File: config.mk
export PLATFORM = asap7
export DESIGN_NAME = pixel_stream_tx_flat
export DESIGN_NICKNAME = d
export VERILOG_FILES = /design/src/rtl/pixel_stream_tx_pkg.sv /design/src/rtl/pixel_stream_tx_if.sv /design/src/rtl/pixel_stream_tx_timing_gen.sv /design/src/rtl/pixel_stream_tx.sv /design/src/flat_wrapper.sv
export SDC_FILE = /design/constraint.sdc
export NUM_CORES = 1
export LEC_CHECK = 0
export BUFFER_PORTS_ARGS = -buffer_cell BUFx4_ASAP7_75t_R
export CAP_MARGIN = 20
export CORE_UTILIZATION = 44
export CORNER = BC
export CTS_BUF_LIST = BUFx16f_ASAP7_75t_R
export DETAILED_ROUTE_END_ITERATION = 12
export PLACE_DENSITY = 0.76
export SETUP_SLACK_MARGIN = 5.0
export SLEW_MARGIN = 20
export SYNTH_ARGS = -nofsm -noshare
export SYNTH_HDL_FRONTEND = slang
export SYNTH_SLANG_ARGS = --single-unit
File: constraint.sdc
# times in ps, capacitances in fF
create_clock -name clk -period 272 [get_ports clk]
set_input_delay 0 -clock clk [delete_from_list [all_inputs] [get_ports clk]]
set_output_delay 0 -clock clk [all_outputs]
set_load 1 [all_outputs]
File: src/rtl/pixel_stream_tx_pkg.sv
`default_nettype none
// ============================================================================
//  Module   : video_pkg
//  Brief    : Shared raster constants, pixel type and transmitter state enum.
//  Revision : 1.0  initial release
// ============================================================================
package video_pkg;

    localparam int H_ACTIVE = 640;
    localparam int V_ACTIVE = 480;
    localparam int H_BLANK  = 160;
    localparam int V_BLANK  = 45;
    localparam int PIX_W    = 24;
    localparam int ADDR_W   = 19;

    typedef logic [PIX_W-1:0] pixel_t;

    typedef enum logic [1:0] {
        ST_IDLE  = 2'd0,
        ST_RUN   = 2'd1,
        ST_DRAIN = 2'd2
    } tx_state_t;

endpackage
`default_nettype wire

File: src/rtl/pixel_stream_tx_if.sv
`default_nettype none
// ============================================================================
//  Module   : pixel_stream_tx_if
//  Brief    : Synchronous frame-memory read bus (read data one cycle late).
//  Revision : 1.0  initial release
// ============================================================================
interface pixel_stream_tx_if #(
    parameter int ADDR_W = video_pkg::ADDR_W
);
    logic                mem_rd_en;
    logic [ADDR_W-1:0]   mem_rd_addr;
    video_pkg::pixel_t   mem_rd_data;

    modport master (output mem_rd_en, output mem_rd_addr, input  mem_rd_data);
    modport slave  (input  mem_rd_en, input  mem_rd_addr, output mem_rd_data);
endinterface
`default_nettype wire

File: src/rtl/pixel_stream_tx_timing_gen.sv
`default_nettype none
// ============================================================================
//  Module   : video_timing_gen
//  Brief    : Horizontal/vertical raster counters with wrap, active-region and
//             last-cycle-of-frame flags. Counters advance only while enabled.
//  Revision : 1.0  initial release
// ============================================================================
module video_timing_gen #(
    parameter int H_ACTIVE = video_pkg::H_ACTIVE,
    parameter int V_ACTIVE = video_pkg::V_ACTIVE,
    parameter int H_BLANK  = video_pkg::H_BLANK,
    parameter int V_BLANK  = video_pkg::V_BLANK,
    parameter int HW       = $clog2(H_ACTIVE + H_BLANK),
    parameter int VW       = $clog2(V_ACTIVE + V_BLANK)
) (
    input  logic          clk,
    input  logic          resetn,
    input  logic          i_en,
    output logic [HW-1:0] o_h_cnt,
    output logic [VW-1:0] o_v_cnt,
    output logic          o_active,
    output logic          o_line_active,
    output logic          o_last
);

    localparam logic [HW-1:0] c_H_ACTIVE = HW'(H_ACTIVE);
    localparam logic [VW-1:0] c_V_ACTIVE = VW'(V_ACTIVE);
    localparam logic [HW-1:0] c_H_LAST   = HW'(H_ACTIVE + H_BLANK - 1);
    localparam logic [VW-1:0] c_V_LAST   = VW'(V_ACTIVE + V_BLANK - 1);

    logic [HW-1:0] r_h_cnt;
    logic [VW-1:0] r_v_cnt;
    logic          w_h_last;
    logic          w_v_last;

    assign w_h_last      = (r_h_cnt == c_H_LAST);
    assign w_v_last      = (r_v_cnt == c_V_LAST);
    assign o_last        = w_h_last && w_v_last;
    assign o_line_active = (r_v_cnt < c_V_ACTIVE);
    assign o_active      = (r_h_cnt < c_H_ACTIVE) && o_line_active;
    assign o_h_cnt       = r_h_cnt;
    assign o_v_cnt       = r_v_cnt;

    // Raster position: column wraps into the next line, last line wraps to 0.
    always_ff @(posedge clk or negedge resetn) begin
        if (!resetn) begin
            r_h_cnt <= '0;
            r_v_cnt <= '0;
        end else if (i_en) begin
            if (w_h_last) begin
                r_h_cnt <= '0;
                r_v_cnt <= w_v_last ? '0 : r_v_cnt + VW'(1);
            end else begin
                r_h_cnt <= r_h_cnt + HW'(1);
            end
        end
    end

endmodule
`default_nettype wire

File: src/rtl/pixel_stream_tx.sv
`default_nettype none
// ============================================================================
//  Module   : pixel_stream_tx
//  Brief    : Raster pixel-stream transmitter. Reads a frame from synchronous
//             memory and emits pixel_out/HSYNC/VSYNC with blanking, one frame
//             per start or back-to-back while continuous is held.
//             Build option PIXEL_TX_TESTPATTERN_EN: replaces memory data with
//             a {row, col, 0} test pattern and never reads memory.
//  Revision : 1.0  initial release
// ============================================================================
module pixel_stream_tx
    import video_pkg::*;
#(
    parameter int H_ACTIVE = video_pkg::H_ACTIVE,
    parameter int V_ACTIVE = video_pkg::V_ACTIVE,
    parameter int H_BLANK  = video_pkg::H_BLANK,
    parameter int V_BLANK  = video_pkg::V_BLANK,
    parameter int ADDR_W   = video_pkg::ADDR_W
) (
    input  logic                clk,
    input  logic                resetn,
    input  logic                start,
    input  logic                continuous,
    pixel_stream_tx_if.master   mem,
    output pixel_t              pixel_out,
    output logic                HSYNC,
    output logic                VSYNC,
    output logic                busy,
    output logic                frame_done
);

    localparam int HW = $clog2(H_ACTIVE + H_BLANK);
    localparam int VW = $clog2(V_ACTIVE + V_BLANK);

    tx_state_t     r_state;
    tx_state_t     w_state_nxt;
    logic [HW-1:0] w_h_cnt;
    logic [VW-1:0] w_v_cnt;
    logic          w_active;
    logic          w_line_active;
    logic          w_last;
    logic          w_run;
    logic          w_rd;
    logic          r_hsync;
    logic          r_vsync;
    logic          r_frame_done;

    assign w_run = (r_state == ST_RUN);
    assign w_rd  = w_run && w_active;

    video_timing_gen #(
        .H_ACTIVE (H_ACTIVE),
        .V_ACTIVE (V_ACTIVE),
        .H_BLANK  (H_BLANK),
        .V_BLANK  (V_BLANK),
        .HW       (HW),
        .VW       (VW)
    ) u_timing (
        .clk           (clk),
        .resetn        (resetn),
        .i_en          (w_run),
        .o_h_cnt       (w_h_cnt),
        .o_v_cnt       (w_v_cnt),
        .o_active      (w_active),
        .o_line_active (w_line_active),
        .o_last        (w_last)
    );

    // State register.
    always_ff @(posedge clk or negedge resetn) begin
        if (!resetn) r_state <= ST_IDLE;
        else         r_state <= w_state_nxt;
    end

    // Next state: start only accepted in IDLE; one drain cycle after a last frame.
    always_comb begin
        w_state_nxt = r_state;
        case (r_state)
            ST_IDLE:  if (start) w_state_nxt = ST_RUN;
            ST_RUN:   if (w_last && !continuous) w_state_nxt = ST_DRAIN;
            ST_DRAIN: w_state_nxt = ST_IDLE;
            default:  w_state_nxt = ST_IDLE;
        endcase
    end

    // Output stage: syncs delayed one cycle to line up with memory read latency.
    always_ff @(posedge clk or negedge resetn) begin
        if (!resetn) begin
            r_hsync      <= 1'b0;
            r_vsync      <= 1'b0;
            r_frame_done <= 1'b0;
        end else begin
            r_hsync      <= w_rd;
            r_vsync      <= w_run && w_line_active;
            r_frame_done <= w_run && w_last;
        end
    end

    assign HSYNC      = r_hsync;
    assign VSYNC      = r_vsync;
    assign frame_done = r_frame_done;
    assign busy       = (r_state != ST_IDLE);

`ifdef PIXEL_TX_TESTPATTERN_EN
    logic [7:0] r_h_tp;
    logic [7:0] r_v_tp;
    logic       w_unused_rd_data;

    // Counter copies delayed to the same cycle as the sync outputs.
    always_ff @(posedge clk or negedge resetn) begin
        if (!resetn) begin
            r_h_tp <= '0;
            r_v_tp <= '0;
        end else begin
            r_h_tp <= 8'(w_h_cnt);
            r_v_tp <= 8'(w_v_cnt);
        end
    end

    assign mem.mem_rd_en   = 1'b0;
    assign mem.mem_rd_addr = '0;
    assign pixel_out       = r_hsync ? {r_v_tp, r_h_tp, 8'h00} : '0;
    assign w_unused_rd_data = ^mem.mem_rd_data;
`else
    logic [ADDR_W-1:0] r_addr;
    logic              w_unused_cnt;

    // Linear read address: +1 per read, back to 0 on the frame's last cycle.
    always_ff @(posedge clk or negedge resetn) begin
        if (!resetn)              r_addr <= '0;
        else if (w_run && w_last) r_addr <= '0;
        else if (w_rd)            r_addr <= r_addr + ADDR_W'(1);
    end

    assign mem.mem_rd_en   = w_rd;
    assign mem.mem_rd_addr = r_addr;
    assign pixel_out       = r_hsync ? mem.mem_rd_data : '0;
    assign w_unused_cnt    = ^{w_h_cnt, w_v_cnt};
`endif

endmodule
`default_nettype wire

File: src/flat_wrapper.sv
// flat-port wrapper written by rule: the top's interface ports become plain ports
module pixel_stream_tx_flat import video_pkg::*;
#(
    parameter int H_ACTIVE = video_pkg::H_ACTIVE,
    parameter int V_ACTIVE = video_pkg::V_ACTIVE,
    parameter int H_BLANK  = video_pkg::H_BLANK,
    parameter int V_BLANK  = video_pkg::V_BLANK,
    parameter int ADDR_W   = video_pkg::ADDR_W
)
  (clk, resetn, start, continuous, pixel_out, HSYNC, VSYNC, busy, frame_done, mem_mem_rd_en, mem_mem_rd_addr, mem_mem_rd_data);
  pixel_stream_tx_if #(.ADDR_W(ADDR_W)) mem_i ();
  input  logic clk;
  input  logic resetn;
  input  logic start;
  input  logic continuous;
  output pixel_t pixel_out;
  output logic HSYNC;
  output logic VSYNC;
  output logic busy;
  output logic frame_done;
  output wire logic [$bits(mem_i.mem_rd_en)-1:0] mem_mem_rd_en;
  output wire logic [$bits(mem_i.mem_rd_addr)-1:0] mem_mem_rd_addr;
  input wire logic [$bits(mem_i.mem_rd_data)-1:0] mem_mem_rd_data;
  assign mem_mem_rd_en = mem_i.mem_rd_en;
  assign mem_mem_rd_addr = mem_i.mem_rd_addr;
  assign mem_i.mem_rd_data = mem_mem_rd_data;
  pixel_stream_tx #(.H_ACTIVE(H_ACTIVE), .V_ACTIVE(V_ACTIVE), .H_BLANK(H_BLANK), .V_BLANK(V_BLANK), .ADDR_W(ADDR_W)) u_core (.clk(clk), .resetn(resetn), .start(start), .continuous(continuous), .mem(mem_i), .pixel_out(pixel_out), .HSYNC(HSYNC), .VSYNC(VSYNC), .busy(busy), .frame_done(frame_done));
endmodule
* Yosys cells after proc, flatten, opt, wreduce, memory -nomap -nowiden
Index checks and enable logic that the tools add are counted.
** Operators by class
- $add $sub $neg :: 3
- Order comparisons :: 2
- Equality and inequality tests :: 5
- Muxes and demuxes :: 8
- Reductions and logical operators :: 12
** Operator list (number)
- 19-bit two-way mux :: 2
- 24-bit two-way mux :: 1
- 10-bit by 1-bit adder with 10-bit output, second input constant :: 2
- 10-bit == test, second input constant :: 2
- 10-bit two-way mux :: 2
- 19-bit by 1-bit adder with 19-bit output, second input constant :: 1
- 10-bit less-than comparator, second input constant :: 1
- 10-bit by 9-bit less-than comparator with 1-bit output, second input constant :: 1
- 1-bit logical AND :: 6
- 2-bit two-way mux :: 2
- 2-bit != test, second input constant :: 2
- 2-bit one-hot mux with 2 select lines :: 1
- 2-bit AND reduction :: 2
- 2-bit nonzero test :: 2
- 2-bit by 1-bit == test with 1-bit output, second input constant :: 1
- 2-bit zero test :: 1
- 1-bit zero test :: 1
** Word-level totals
- Register bits after elaboration :: 44
- Bits of input ports :: 28

* Logic depth before layout (Yosys ltp)
Gate-level depths: netlist of run 1.
- Word-level depth :: 5
- Mapped depth :: 6
- Mapped depth without buffers :: 5

* Hierarchy
From an unflattened synthesis of run 1, not the netlist that was laid out.
** Unflattened totals
- Cells, all modules :: 306
- Area total of the unflattened synthesis :: 40.693 um^2
** Modules (own cells, without submodules)
- pixel_stream_tx :: instances 1, cells an instance 180, area each 23.124 um^2, seq. area each 9.098 um^2
- video_timing_gen :: instances 1, cells an instance 126, area each 17.569 um^2, seq. area each 7.582 um^2

* Least setup slack after synthesis of run 1
OpenSTA, ideal clock, no wires.
- Path type :: reg-to-reg
- Start :: register u_core.u_timing.r_h_cnt[1], in the netlist u_core.u_timing.o_h_cnt[1]
- End :: register u_core.u_timing.r_v_cnt[8], in the netlist u_core.u_timing.o_v_cnt[8]
- Arrival :: 201.4 ps
- Data required time :: 256.6 ps
- Setup slack :: 55.2 ps
- Stages on the path, launching flop included :: 6
- Buffers on the path :: 0
- Period minus slack after synthesis :: 216.8 ps
- Cell sequence :: DFFASRHQNx1 > OR5x1 > OR5x2 > OR5x1 > NOR2x1 > XNOR2x1
** Between the ends
- Word-level cells in the longest chain between the ends :: 2
** RTL lines
- start: declaration :: RTL line pixel_stream_tx_timing_gen.sv:31 : logic [HW-1:0] r_h_cnt;
- start signal: assignment :: RTL line pixel_stream_tx_timing_gen.sv:54 : r_h_cnt <= r_h_cnt + HW'(1);
- 10-bit == test :: RTL line pixel_stream_tx_timing_gen.sv:36 : assign w_h_last = (r_h_cnt == c_H_LAST);
- 2-bit AND reduction (no line)
- end signal: assignment :: RTL line pixel_stream_tx_timing_gen.sv:52 : r_v_cnt <= w_v_last ? '0 : r_v_cnt + VW'(1);
- end: declaration :: RTL line pixel_stream_tx_timing_gen.sv:32 : logic [VW-1:0] r_v_cnt;
No other way between the ends.
A chain may end at the register's enable or synchronous reset.

* Worst setup path in the final report of run 1
- Start :: register u_core.r_addr[1], in the netlist u_core.mem.mem_rd_addr[1]
- End :: register u_core.r_addr[16], in the netlist u_core.mem.mem_rd_addr[16]
** Between the ends
- Word-level cells in the longest chain between the ends :: 3
** RTL lines
- start: declaration :: RTL line pixel_stream_tx.sv:125 : logic [ADDR_W-1:0] r_addr;
- start signal: assignment :: RTL line pixel_stream_tx.sv:132 : else if (w_rd) r_addr <= r_addr + ADDR_W'(1);
- 19-bit by 1-bit adder with 19-bit output :: RTL line pixel_stream_tx.sv:132
- 19-bit two-way mux :: RTL line pixel_stream_tx.sv:132
- 19-bit two-way mux :: RTL line pixel_stream_tx.sv:131 : else if (w_run && w_last) r_addr <= '0;
No other way between the ends. The select of a mux whose other input is x is not followed.

==> impl_metrics.env, run 1 <==
export IMPL_fp_coreArea_um2=79.9
export IMPL_grt_usage=0.0695
export IMPL_mostFrequentLayoutCell="BUFx4"
export IMPL_initial_utilization=0.449
export IMPL_leakagePower_nw=28.3
export IMPL_ir_worst_vdd_uv=6400
export IMPL_first_pass_iters=2
export IMPL_pwr_share_seq=0.364
export IMPL_drtIter0Drc=74
export IMPL_rsz0062_at_grt="false"
export IMPL_postLayoutCellArea_um2=48.8
export IMPL_n_fill_cell=399
export IMPL_multi_input_area_um2=17.1
export IMPL_fin_nets=396
export IMPL_arrival_ps=247
export IMPL_seq_area_frac_synth=0.466
export IMPL_grt_overflow=0
export IMPL_area_growth_pct=36.3
export IMPL_synth_seq_cells=44
export IMPL_regArea_um2=16.7
export IMPL_numCtsBuffers=5
export IMPL_slew_viol_final=0
export IMPL_hold_class="in -> reg"
export IMPL_grt_pass1_vias=2400
export IMPL_worst_slack_ps=42.1
export IMPL_clkPwrFrac=0.332
export IMPL_route_m3_wl_um=296
export IMPL_portBuffers=75
export IMPL_cts_tree="built"
export IMPL_routedWlPerCell_um=1.54
export IMPL_postRouteWirelength_um=667
export IMPL_diodes=0
export IMPL_fin_skew_ps=1.85
export IMPL_cts_max_path_buffers=2
export IMPL_viasPerCell=5.87
export IMPL_p_switching_mw=0.215
export IMPL_combPwrFrac=0.304
export IMPL_fin_crit_sh=0.845
export IMPL_setup_tns_ps=0
export IMPL_layout_common_cells="BUFx4 (75), DFFASRHQNx1 (44), TIEHIx1 (44), AND2x2 (42), INVx1 (33)"
export IMPL_worstPathRequired_ps=289
export IMPL_grt_pass1_wl_um=1120
export IMPL_maxCapViolCount=0
export IMPL_clk_pin_slew_ps=8
export IMPL_routed_via_count=2537
export IMPL_yosysWarnings=1
export IMPL_die_h_um=11.0
export IMPL_synth_area_um2=35.8
export IMPL_dpl_cell_area_um2=46.8
export IMPL_setup_violations=0
export IMPL_gp_congestion=0.529
export IMPL_dr_wl_m4_um=68
export IMPL_grt_max_degree=45
export IMPL_cp_max_fo=13
export IMPL_cts_setup_buffers=0
export IMPL_dieArea_um2=122
export IMPL_utilization=0.611
export IMPL_crit_path_start_kind="flop"
export IMPL_final_min_clock_period_ps=230
export IMPL_clk_latency_ps=32
export IMPL_hold_ws_ps=3.59
export IMPL_fmax_mhz=4350
export IMPL_ctsHtreeMaxLevel=2
export IMPL_rows=33
export IMPL_place_ws_ps=46.8
export IMPL_clock_root_buffer="BUFx16f"
export IMPL_drive_above_1_share=0.475
export IMPL_power_density_mw_per_mm2=15800
export IMPL_max_slew_margin=0.571
export IMPL_cts_sinks=44
export IMPL_final_antenna_net_count=0
export IMPL_die_x_um=11.0
export IMPL_ys_types=30
export IMPL_syn_area_per_cell_um2=0.147
export IMPL_drc=0
export IMPL_pin_count=76
export IMPL_worst_slew_pin_transition_ps=137
export IMPL_dp_hpwl_um=502
export IMPL_wl_m2_um=285
export IMPL_final_hold_viol_count=0
export IMPL_criticalPathCategory="reg -> reg"
export IMPL_status="finished, final reports clean"
export IMPL_crit_path_end_kind="flop"
export IMPL_synthCells=244
export IMPL_power_internal_mw=0.555
export IMPL_swShare=0.279
[critical path: stages (launching register included)]
cell and delay (ps):
DFFASRHQNx1 52, NOR3x1 28, AND5x1 58, AND5x1 38, XNOR2x2 22, AND2x2 14
[synth_stat cells]
master,number,area share
BUFx2,6,0.012
XNOR2x1,1,0.0049
NOR3x1,1,0.0045
AOI21x1,3,0.0098
BUFx3,1,0.0024
OR3x2,1,0.0028
NOR2x1,12,0.029
AND3x1,14,0.034
NAND2x1,4,0.0098
AO21x1,4,0.0098
OR5x1,4,0.013
OR2x4,1,0.0033
OA211x2,2,0.0065
DFFASRHQNx1,44,0.47
XOR2x2,9,0.040
AND5x1,5,0.016
AND4x1,9,0.026
OR5x2,1,0.0037
AOI211x1,1,0.0049
INVx1,33,0.040
OA21x2,5,0.014
AND2x2,42,0.10
OR2x2,5,0.012
OR3x4,2,0.0073
OAI21x1,3,0.0098
OR4x1,5,0.014
OR4x2,2,0.0065
TIEHIx1,1,0.0012
OR3x1,5,0.012
XNOR2x2,18,0.081
[layout make-up]
cell class / count / share of cell area
inverter: 33 / 0.0296
timing repair buffer: 81 / 0.166
clock buffer: 5 / 0.0329
sequential: 44 / 0.342
tap: 66 / 0.0394
multi-input combinational: 159 / 0.351
tie: 44 / 0.0394
[cell families after synthesis]
family                    after synthesis  synth area share
other                                   1           0.00122
and+or+nand+nor                       113             0.298
AOI/OAI and AO/OA                      18            0.0549
xor gates and xnor gates               28             0.126
DFF                                    44             0.466
buffers and inverters                  40            0.0549
[final timing paths]
path | startpoint | to | slack [ps] | cells past startpoint
worst max-delay path | u_core.mem.mem_rd_addr[1] | u_core.mem.mem_rd_addr[16] | 42 | 5
worst min register to register | u_core.u_timing.o_v_cnt[8] | u_core.u_timing.o_v_cnt[8] | 42 | 1
min in group asynchronous | resetn | u_core.u_timing.o_h_cnt[4] | 23 | 3
worst min-delay path | continuous | u_core.r_state[1] | 4 | 4
worst max register to register | u_core.mem.mem_rd_addr[1] | u_core.mem.mem_rd_addr[16] | 42 | 5
max in group asynchronous | resetn | u_core.mem.mem_rd_addr[8] | 224 | 3
[through the flow]
step / instances / total power [mW]
3_5_place_dp: 422 / 0.514
3_3_place_gp: 422 / 0.512
6_report: 432 / 0.770
5_1_grt: 432 / 0.791
2_1_floorplan: 287 / 0.438
4_1_cts: 432 / 0.772
[layer usage]
layer	vias to the layer above	GRT usage	share of wire
M1	996	-	-
M3	145	0.129	0.44
M6	0	0	0
M2	1373	0.171	0.43
M4	23	0.0237	0.10
M5	0	0.0181	0.025
M7	-	0	0
[registers in the layout, summed over array words and instances (netlist names)]
| register | cells |
|---|---|
| u_core.u_timing.o_v_cnt | 10 |
| u_core.r_state | 2 |
| u_core.frame_done | 1 |
| u_core.mem.mem_rd_addr | 19 |
| u_core.u_timing.o_h_cnt | 10 |
| u_core.HSYNC | 1 |
| u_core.VSYNC | 1 |
[power groups by stage]
| stage | combinational (mW) | clock, mW | sequential (mW) |
|---|---|---|---|
| CTS | 0.235 | 0.258 | 0.280 |
| detailed placement | 0.232 | 0 | 0.282 |
| global route | 0.243 | 0.265 | 0.283 |
| finish | 0.234 | 0.256 | 0.280 |
| global placement | 0.230 | 0 | 0.282 |
| floorplan | 0.161 | 0 | 0.277 |
[repair_timing]
action                                 in CTS  in global routing
hold buffers                                5                  0
endpoints found under the hold margin      46                  0
gates resized for setup                     0                  0
Note: power is estimated with default switching activity, not from simulation.
==> run 2, diff against run 1 <==
Settings changed: PLACE_DENSITY 0.76 to 0.78.
Clock period 272 ps to 200 ps, I/O delays scaled along.
==> impl_metrics.env, run 2 (synthesis results as in run 1) <==
export IMPL_status="complete, but fails checks"
export IMPL_violations="negative setup slack"
export IMPL_pin_count=76
export IMPL_grt_pass1_wl_um=1210
export IMPL_dieArea_um2=122
export IMPL_worstPathRequired_ps=219
export IMPL_n_fill_cell=384
export IMPL_area_growth_pct=52.0
export IMPL_diodes=0
export IMPL_max_slew_margin=0.518
export IMPL_final_hold_viol_count=0
export IMPL_rows=33
export IMPL_fp_coreArea_um2=79.9
export IMPL_cp_max_fo=7
export IMPL_clk_latency_ps=32
export IMPL_mostFrequentLayoutCell="BUFx4"
export IMPL_hold_class="in -> reg"
export IMPL_crit_path_end_kind="flop"
export IMPL_reg2regPathDepth=5
export IMPL_arrival_ps=228
export IMPL_r2r_start="u_core.u_timing.o_h_cnt[3]"
export IMPL_postRouteWirelength_um=761
export IMPL_fin_nets=445
export IMPL_die_x_um=11.0
export IMPL_crit_path_start_kind="flop"
export IMPL_grt_pass1_vias=2623
export IMPL_r2r_end="u_core.u_timing.o_v_cnt[3]"
export IMPL_routedWlPerCell_um=1.57
export IMPL_clk_pin_slew_ps=10
export IMPL_portBuffers=75
export IMPL_maxCapViolCount=0
export IMPL_clock_root_buffer="BUFx16f"
export IMPL_die_h_um=11.0
export IMPL_criticalPathCategory="reg -> reg"
export IMPL_fin_crit_sh=1.05
export IMPL_postLayoutCellArea_um2=54.5
export IMPL_r2r_setup_slack_ps=-9
export IMPL_largest_reg_flops=19
export IMPL_utilization=0.682
export IMPL_slew_viol_final=0
export IMPL_first_pass_iters=4
export IMPL_final_min_clock_period_ps=209
export IMPL_dp_hpwl_um=586
export IMPL_viasPerCell=5.79
export IMPL_leakagePower_nw=35.2
export IMPL_ctsHtreeMaxLevel=2
export IMPL_fin_skew_ps=2.85
export IMPL_fmax_mhz=4780
export IMPL_grt_overflow=0
export IMPL_final_antenna_net_count=0
export IMPL_initial_utilization=0.449
export IMPL_drc=0
export IMPL_cts_max_path_buffers=2
export IMPL_rsz0062_at_grt="true"
export IMPL_numCtsBuffers=5
export IMPL_layout_common_cells="BUFx4 (75), BUFx3 (46), DFFASRHQNx1 (44), TIEHIx1 (44), AND2x2 (42)"
export IMPL_dpl_cell_area_um2=50.5
export IMPL_routed_via_count=2801
export IMPL_cts_sinks=44
export IMPL_grt_max_degree=45
export IMPL_worst_slew_pin_transition_ps=154
export IMPL_power_density_mw_per_mm2=21500
export IMPL_worst_slack_ps=-9.38
export IMPL_min_path_cells=4
export IMPL_cts_tree="built"
export IMPL_drive_above_1_share=0.555
export IMPL_whs_endpoint="u_core.r_state[1]"
export IMPL_min_from="continuous"
export IMPL_ir_worst_vdd_uv=6370
export IMPL_setup_violations=4
export IMPL_drtIter0Drc=75
export IMPL_grt_usage=0.0762
export IMPL_gp_congestion=0.550
run 2: stage by stage:
stage          hold slack, ps  power [mW]  worst slack (ps)  cells  TNS [ps]
3_3_place_gp             14.4       0.775             -6.94    459     -16.2
3_5_place_dp             14.6       0.780             -10.1    459     -23.8
5_1_grt                  3.94        1.20             -12.5    484     -43.6
2_1_floorplan           -16.9       0.595             -9.60    287     -45.2
6_report                 3.66        1.17             -9.38    484     -25.1
4_1_cts                  3.61        1.16             -7.78    478     -18.7
run 2: critical path, stage by stage, from the launching register on:
cell and delay, ps:
DFFASRHQNx1 42, OR5x1 39, OR5x2 43, OR4x2 34, XOR2x2 24, AND2x2 14
run 2: worst max path at each step:
stage,start,end,slack (ps),depth (start not counted)
finish,u_core.u_timing.o_h_cnt[3],u_core.u_timing.o_v_cnt[3],-9,5
global placement,u_core.u_timing.o_h_cnt[4],u_core.u_timing.o_v_cnt[8],-7,5
global route,u_core.u_timing.o_h_cnt[3],u_core.u_timing.o_v_cnt[3],-13,5
floorplan,u_core.u_timing.o_h_cnt[1],u_core.u_timing.o_v_cnt[8],-10,5
detailed placement,u_core.u_timing.o_h_cnt[4],u_core.u_timing.o_v_cnt[8],-10,5
CTS,u_core.u_timing.o_h_cnt[4],u_core.u_timing.o_v_cnt[3],-8,5
run 2: where the power goes:
part | switching, mW | total (mW) | internal, mW
clock | 0.134 | 0.367 | 0.233
combinational | 0.159 | 0.455 | 0.295
sequential | 0.0349 | 0.349 | 0.314
total | 0.328 | 1.17 | 0.842
run 2: area by class of cell:
class | count | area [um^2] | area share
multi-input cells | 159 | 18.1 | 0.332
repair buffers | 130 | 12.6 | 0.232
clock inverters | 3 | 0.175 | 0.00321
well taps | 66 | 1.92 | 0.0353
clock buffers | 5 | 1.60 | 0.0295
tie cells | 44 | 1.92 | 0.0353
inverters | 33 | 1.46 | 0.0268
flip-flops and latches | 44 | 16.7 | 0.306
run 2: metal layers:
layer  vias up  track usage  routed length (um)
M1        1096            -                   -
M3         161        0.157                 381
M7           -            0                   0
M5           0       0.0167                  17
M6           0            0                   0
M4          27       0.0273                  80
M2        1517        0.170                 281
run 2: timing repair:
action                     CTS  global route
gates resized for setup      1             7
hold endpoints to repair    46             0
setup buffers                5             5
hold buffers                 5             0
gates cloned                 1             1
setup endpoints to repair   11            19
pin swaps                    6            22
==> run 3, diff against run 2 <==
Settings changed: PLACE_DENSITY 0.78 to 0.69.
==> impl_metrics.env, run 3 (synthesis results as in run 1) <==
export IMPL_rsz0062_at_grt="true"
export IMPL_n_fill_cell=435
export IMPL_status="complete, but fails checks"
export IMPL_clk_pin_slew_ps=10
export IMPL_multi_input_area_um2=18.0
export IMPL_setup_violations=5
export IMPL_drive_above_1_share=0.549
export IMPL_slew_viol_final=0
export IMPL_worst_slew_pin_transition_ps=167
export IMPL_layout_common_cells="BUFx4 (75), DFFASRHQNx1 (44), TIEHIx1 (44), AND2x2 (42), BUFx3 (39)"
export IMPL_arrival_ps=229
export IMPL_clk_latency_ps=32
export IMPL_die_x_um=11.0
export IMPL_grt_pass1_wl_um=1180
export IMPL_total_power_mw=1.14
export IMPL_cts_max_path_buffers=2
export IMPL_ctsHtreeMaxLevel=2
export IMPL_fp_coreArea_um2=79.9
export IMPL_viasPerCell=5.68
export IMPL_crit_path_end_kind="flop"
export IMPL_leakagePower_nw=34.5
export IMPL_power_density_mw_per_mm2=21200
export IMPL_area_growth_pct=49.9
export IMPL_crit_path_start_kind="flop"
export IMPL_dp_cells=459
export IMPL_drc=0
export IMPL_drtIter0Drc=43
export IMPL_cts_sinks=44
export IMPL_routedWlPerCell_um=1.53
export IMPL_final_min_clock_period_ps=212
export IMPL_die_h_um=11.0
export IMPL_largest_reg_flops=19
export IMPL_pin_count=76
export IMPL_dp_hpwl_um=567
export IMPL_final_cells=476
export IMPL_first_pass_iters=2
export IMPL_cts_tree="built"
export IMPL_grt_pass1_vias=2580
export IMPL_grt_usage=0.0744
export IMPL_clock_root_buffer="BUFx16f"
export IMPL_place_ws_ps=-8.19
export IMPL_final_antenna_net_count=0
export IMPL_mostFrequentLayoutCell="BUFx4"
export IMPL_max_slew_margin=0.479
export IMPL_cp_max_fo=6
export IMPL_diodes=0
export IMPL_setup_tns_ps=-22.9
export IMPL_grt_max_degree=45
export IMPL_fin_crit_sh=1.06
export IMPL_grt_overflow=0
export IMPL_ir_worst_vdd_uv=8630
export IMPL_numCtsBuffers=5
export IMPL_initial_utilization=0.449
export IMPL_dieArea_um2=122
export IMPL_fmax_mhz=4710
export IMPL_worst_slack_ps=-12.2
export IMPL_maxCapViolCount=0
export IMPL_fin_skew_ps=3.31
export IMPL_regArea_um2=16.7
export IMPL_hold_class="in -> reg"
export IMPL_postRouteWirelength_um=729
export IMPL_rows=33
export IMPL_worstPathRequired_ps=217
export IMPL_utilization=0.673
export IMPL_gp_congestion=0.530
export IMPL_portBuffers=75
export IMPL_fin_nets=439
export IMPL_criticalPathCategory="reg -> reg"
export IMPL_routed_via_count=2702
export IMPL_violations="negative setup slack"
export IMPL_final_hold_viol_count=0
==> run 3: final cells by class <==
cell class | count | share of cell area
Tap cell | 66 | 0.0358
Tie cell | 44 | 0.0358
Sequential cell | 44 | 0.311
Clock buffer | 5 | 0.0299
Inverter | 33 | 0.0271
Clock inverter | 1 | 0.00136
Multi-Input combinational cell | 160 | 0.336
Timing Repair Buffer | 123 | 0.224
==> run 3: what timing repair did <==
item	CTS	global route
hold buffers	5	0
resized for setup	1	4
setup buffers	1	4
gates cloned	1	0
pin swaps	4	11
setup endpoints to repair	16	24
hold endpoints to repair	46	0
==> run 3: through the flow <==
stage	instance area (um^2)	hold WS [ps]
3_5_place_dp	50.5	14.2
5_1_grt	53.7	2.86
4_1_cts	52.8	2.84
2_1_floorplan	38.1	-16.9
6_report	53.7	4.34
3_3_place_gp	50.5	14.0
==> run 3: worst paths after layout <==
path	start	endpoint	slack (ps)	cells past startpoint
worst max register to register	u_core.u_timing.o_h_cnt[4]	u_core.u_timing.o_v_cnt[3]	-12	5
max in group asynchronous	resetn	u_core.HSYNC	144	3
worst min register to register	u_core.u_timing.o_v_cnt[8]	u_core.u_timing.o_v_cnt[8]	50	2
min in group asynchronous	resetn	u_core.mem.mem_rd_addr[3]	15	3
worst min-delay path	continuous	u_core.r_state[1]	4	4
worst max-delay path	u_core.u_timing.o_h_cnt[4]	u_core.u_timing.o_v_cnt[3]	-12	5
==> run 3: power breakdown <==
group / internal [mW] / total (mW) / leakage, nW / switching [mW]
combinational: 0.282 / 0.436 / 28.2 / 0.154
clock: 0.230 / 0.354 / 1.68 / 0.124
sequential: 0.314 / 0.349 / 4.70 / 0.0354
total: 0.825 / 1.14 / 34.5 / 0.314
==> run 3: worst max-delay path, cell delays in order, from the launching register on <==
cell	delay, ps
DFFASRHQNx1	42
OR5x1	39
OR5x2	42
OR4x2	34
XOR2x2	24
AND2x2	14
==> run 3: routing by layer <==
layer / share of wire / wire length (um) / vias up / GRT usage
M2: 0.37 / 271 / 1429 / 0.162
M3: 0.50 / 365 / 130 / 0.154
M4: 0.074 / 54 / 57 / 0.0223
M7: 0 / 0 / - / 0
M1: - / - / 1086 / -
M6: 0 / 0 / 0 / 0
M5: 0.052 / 38 / 0 / 0.0246
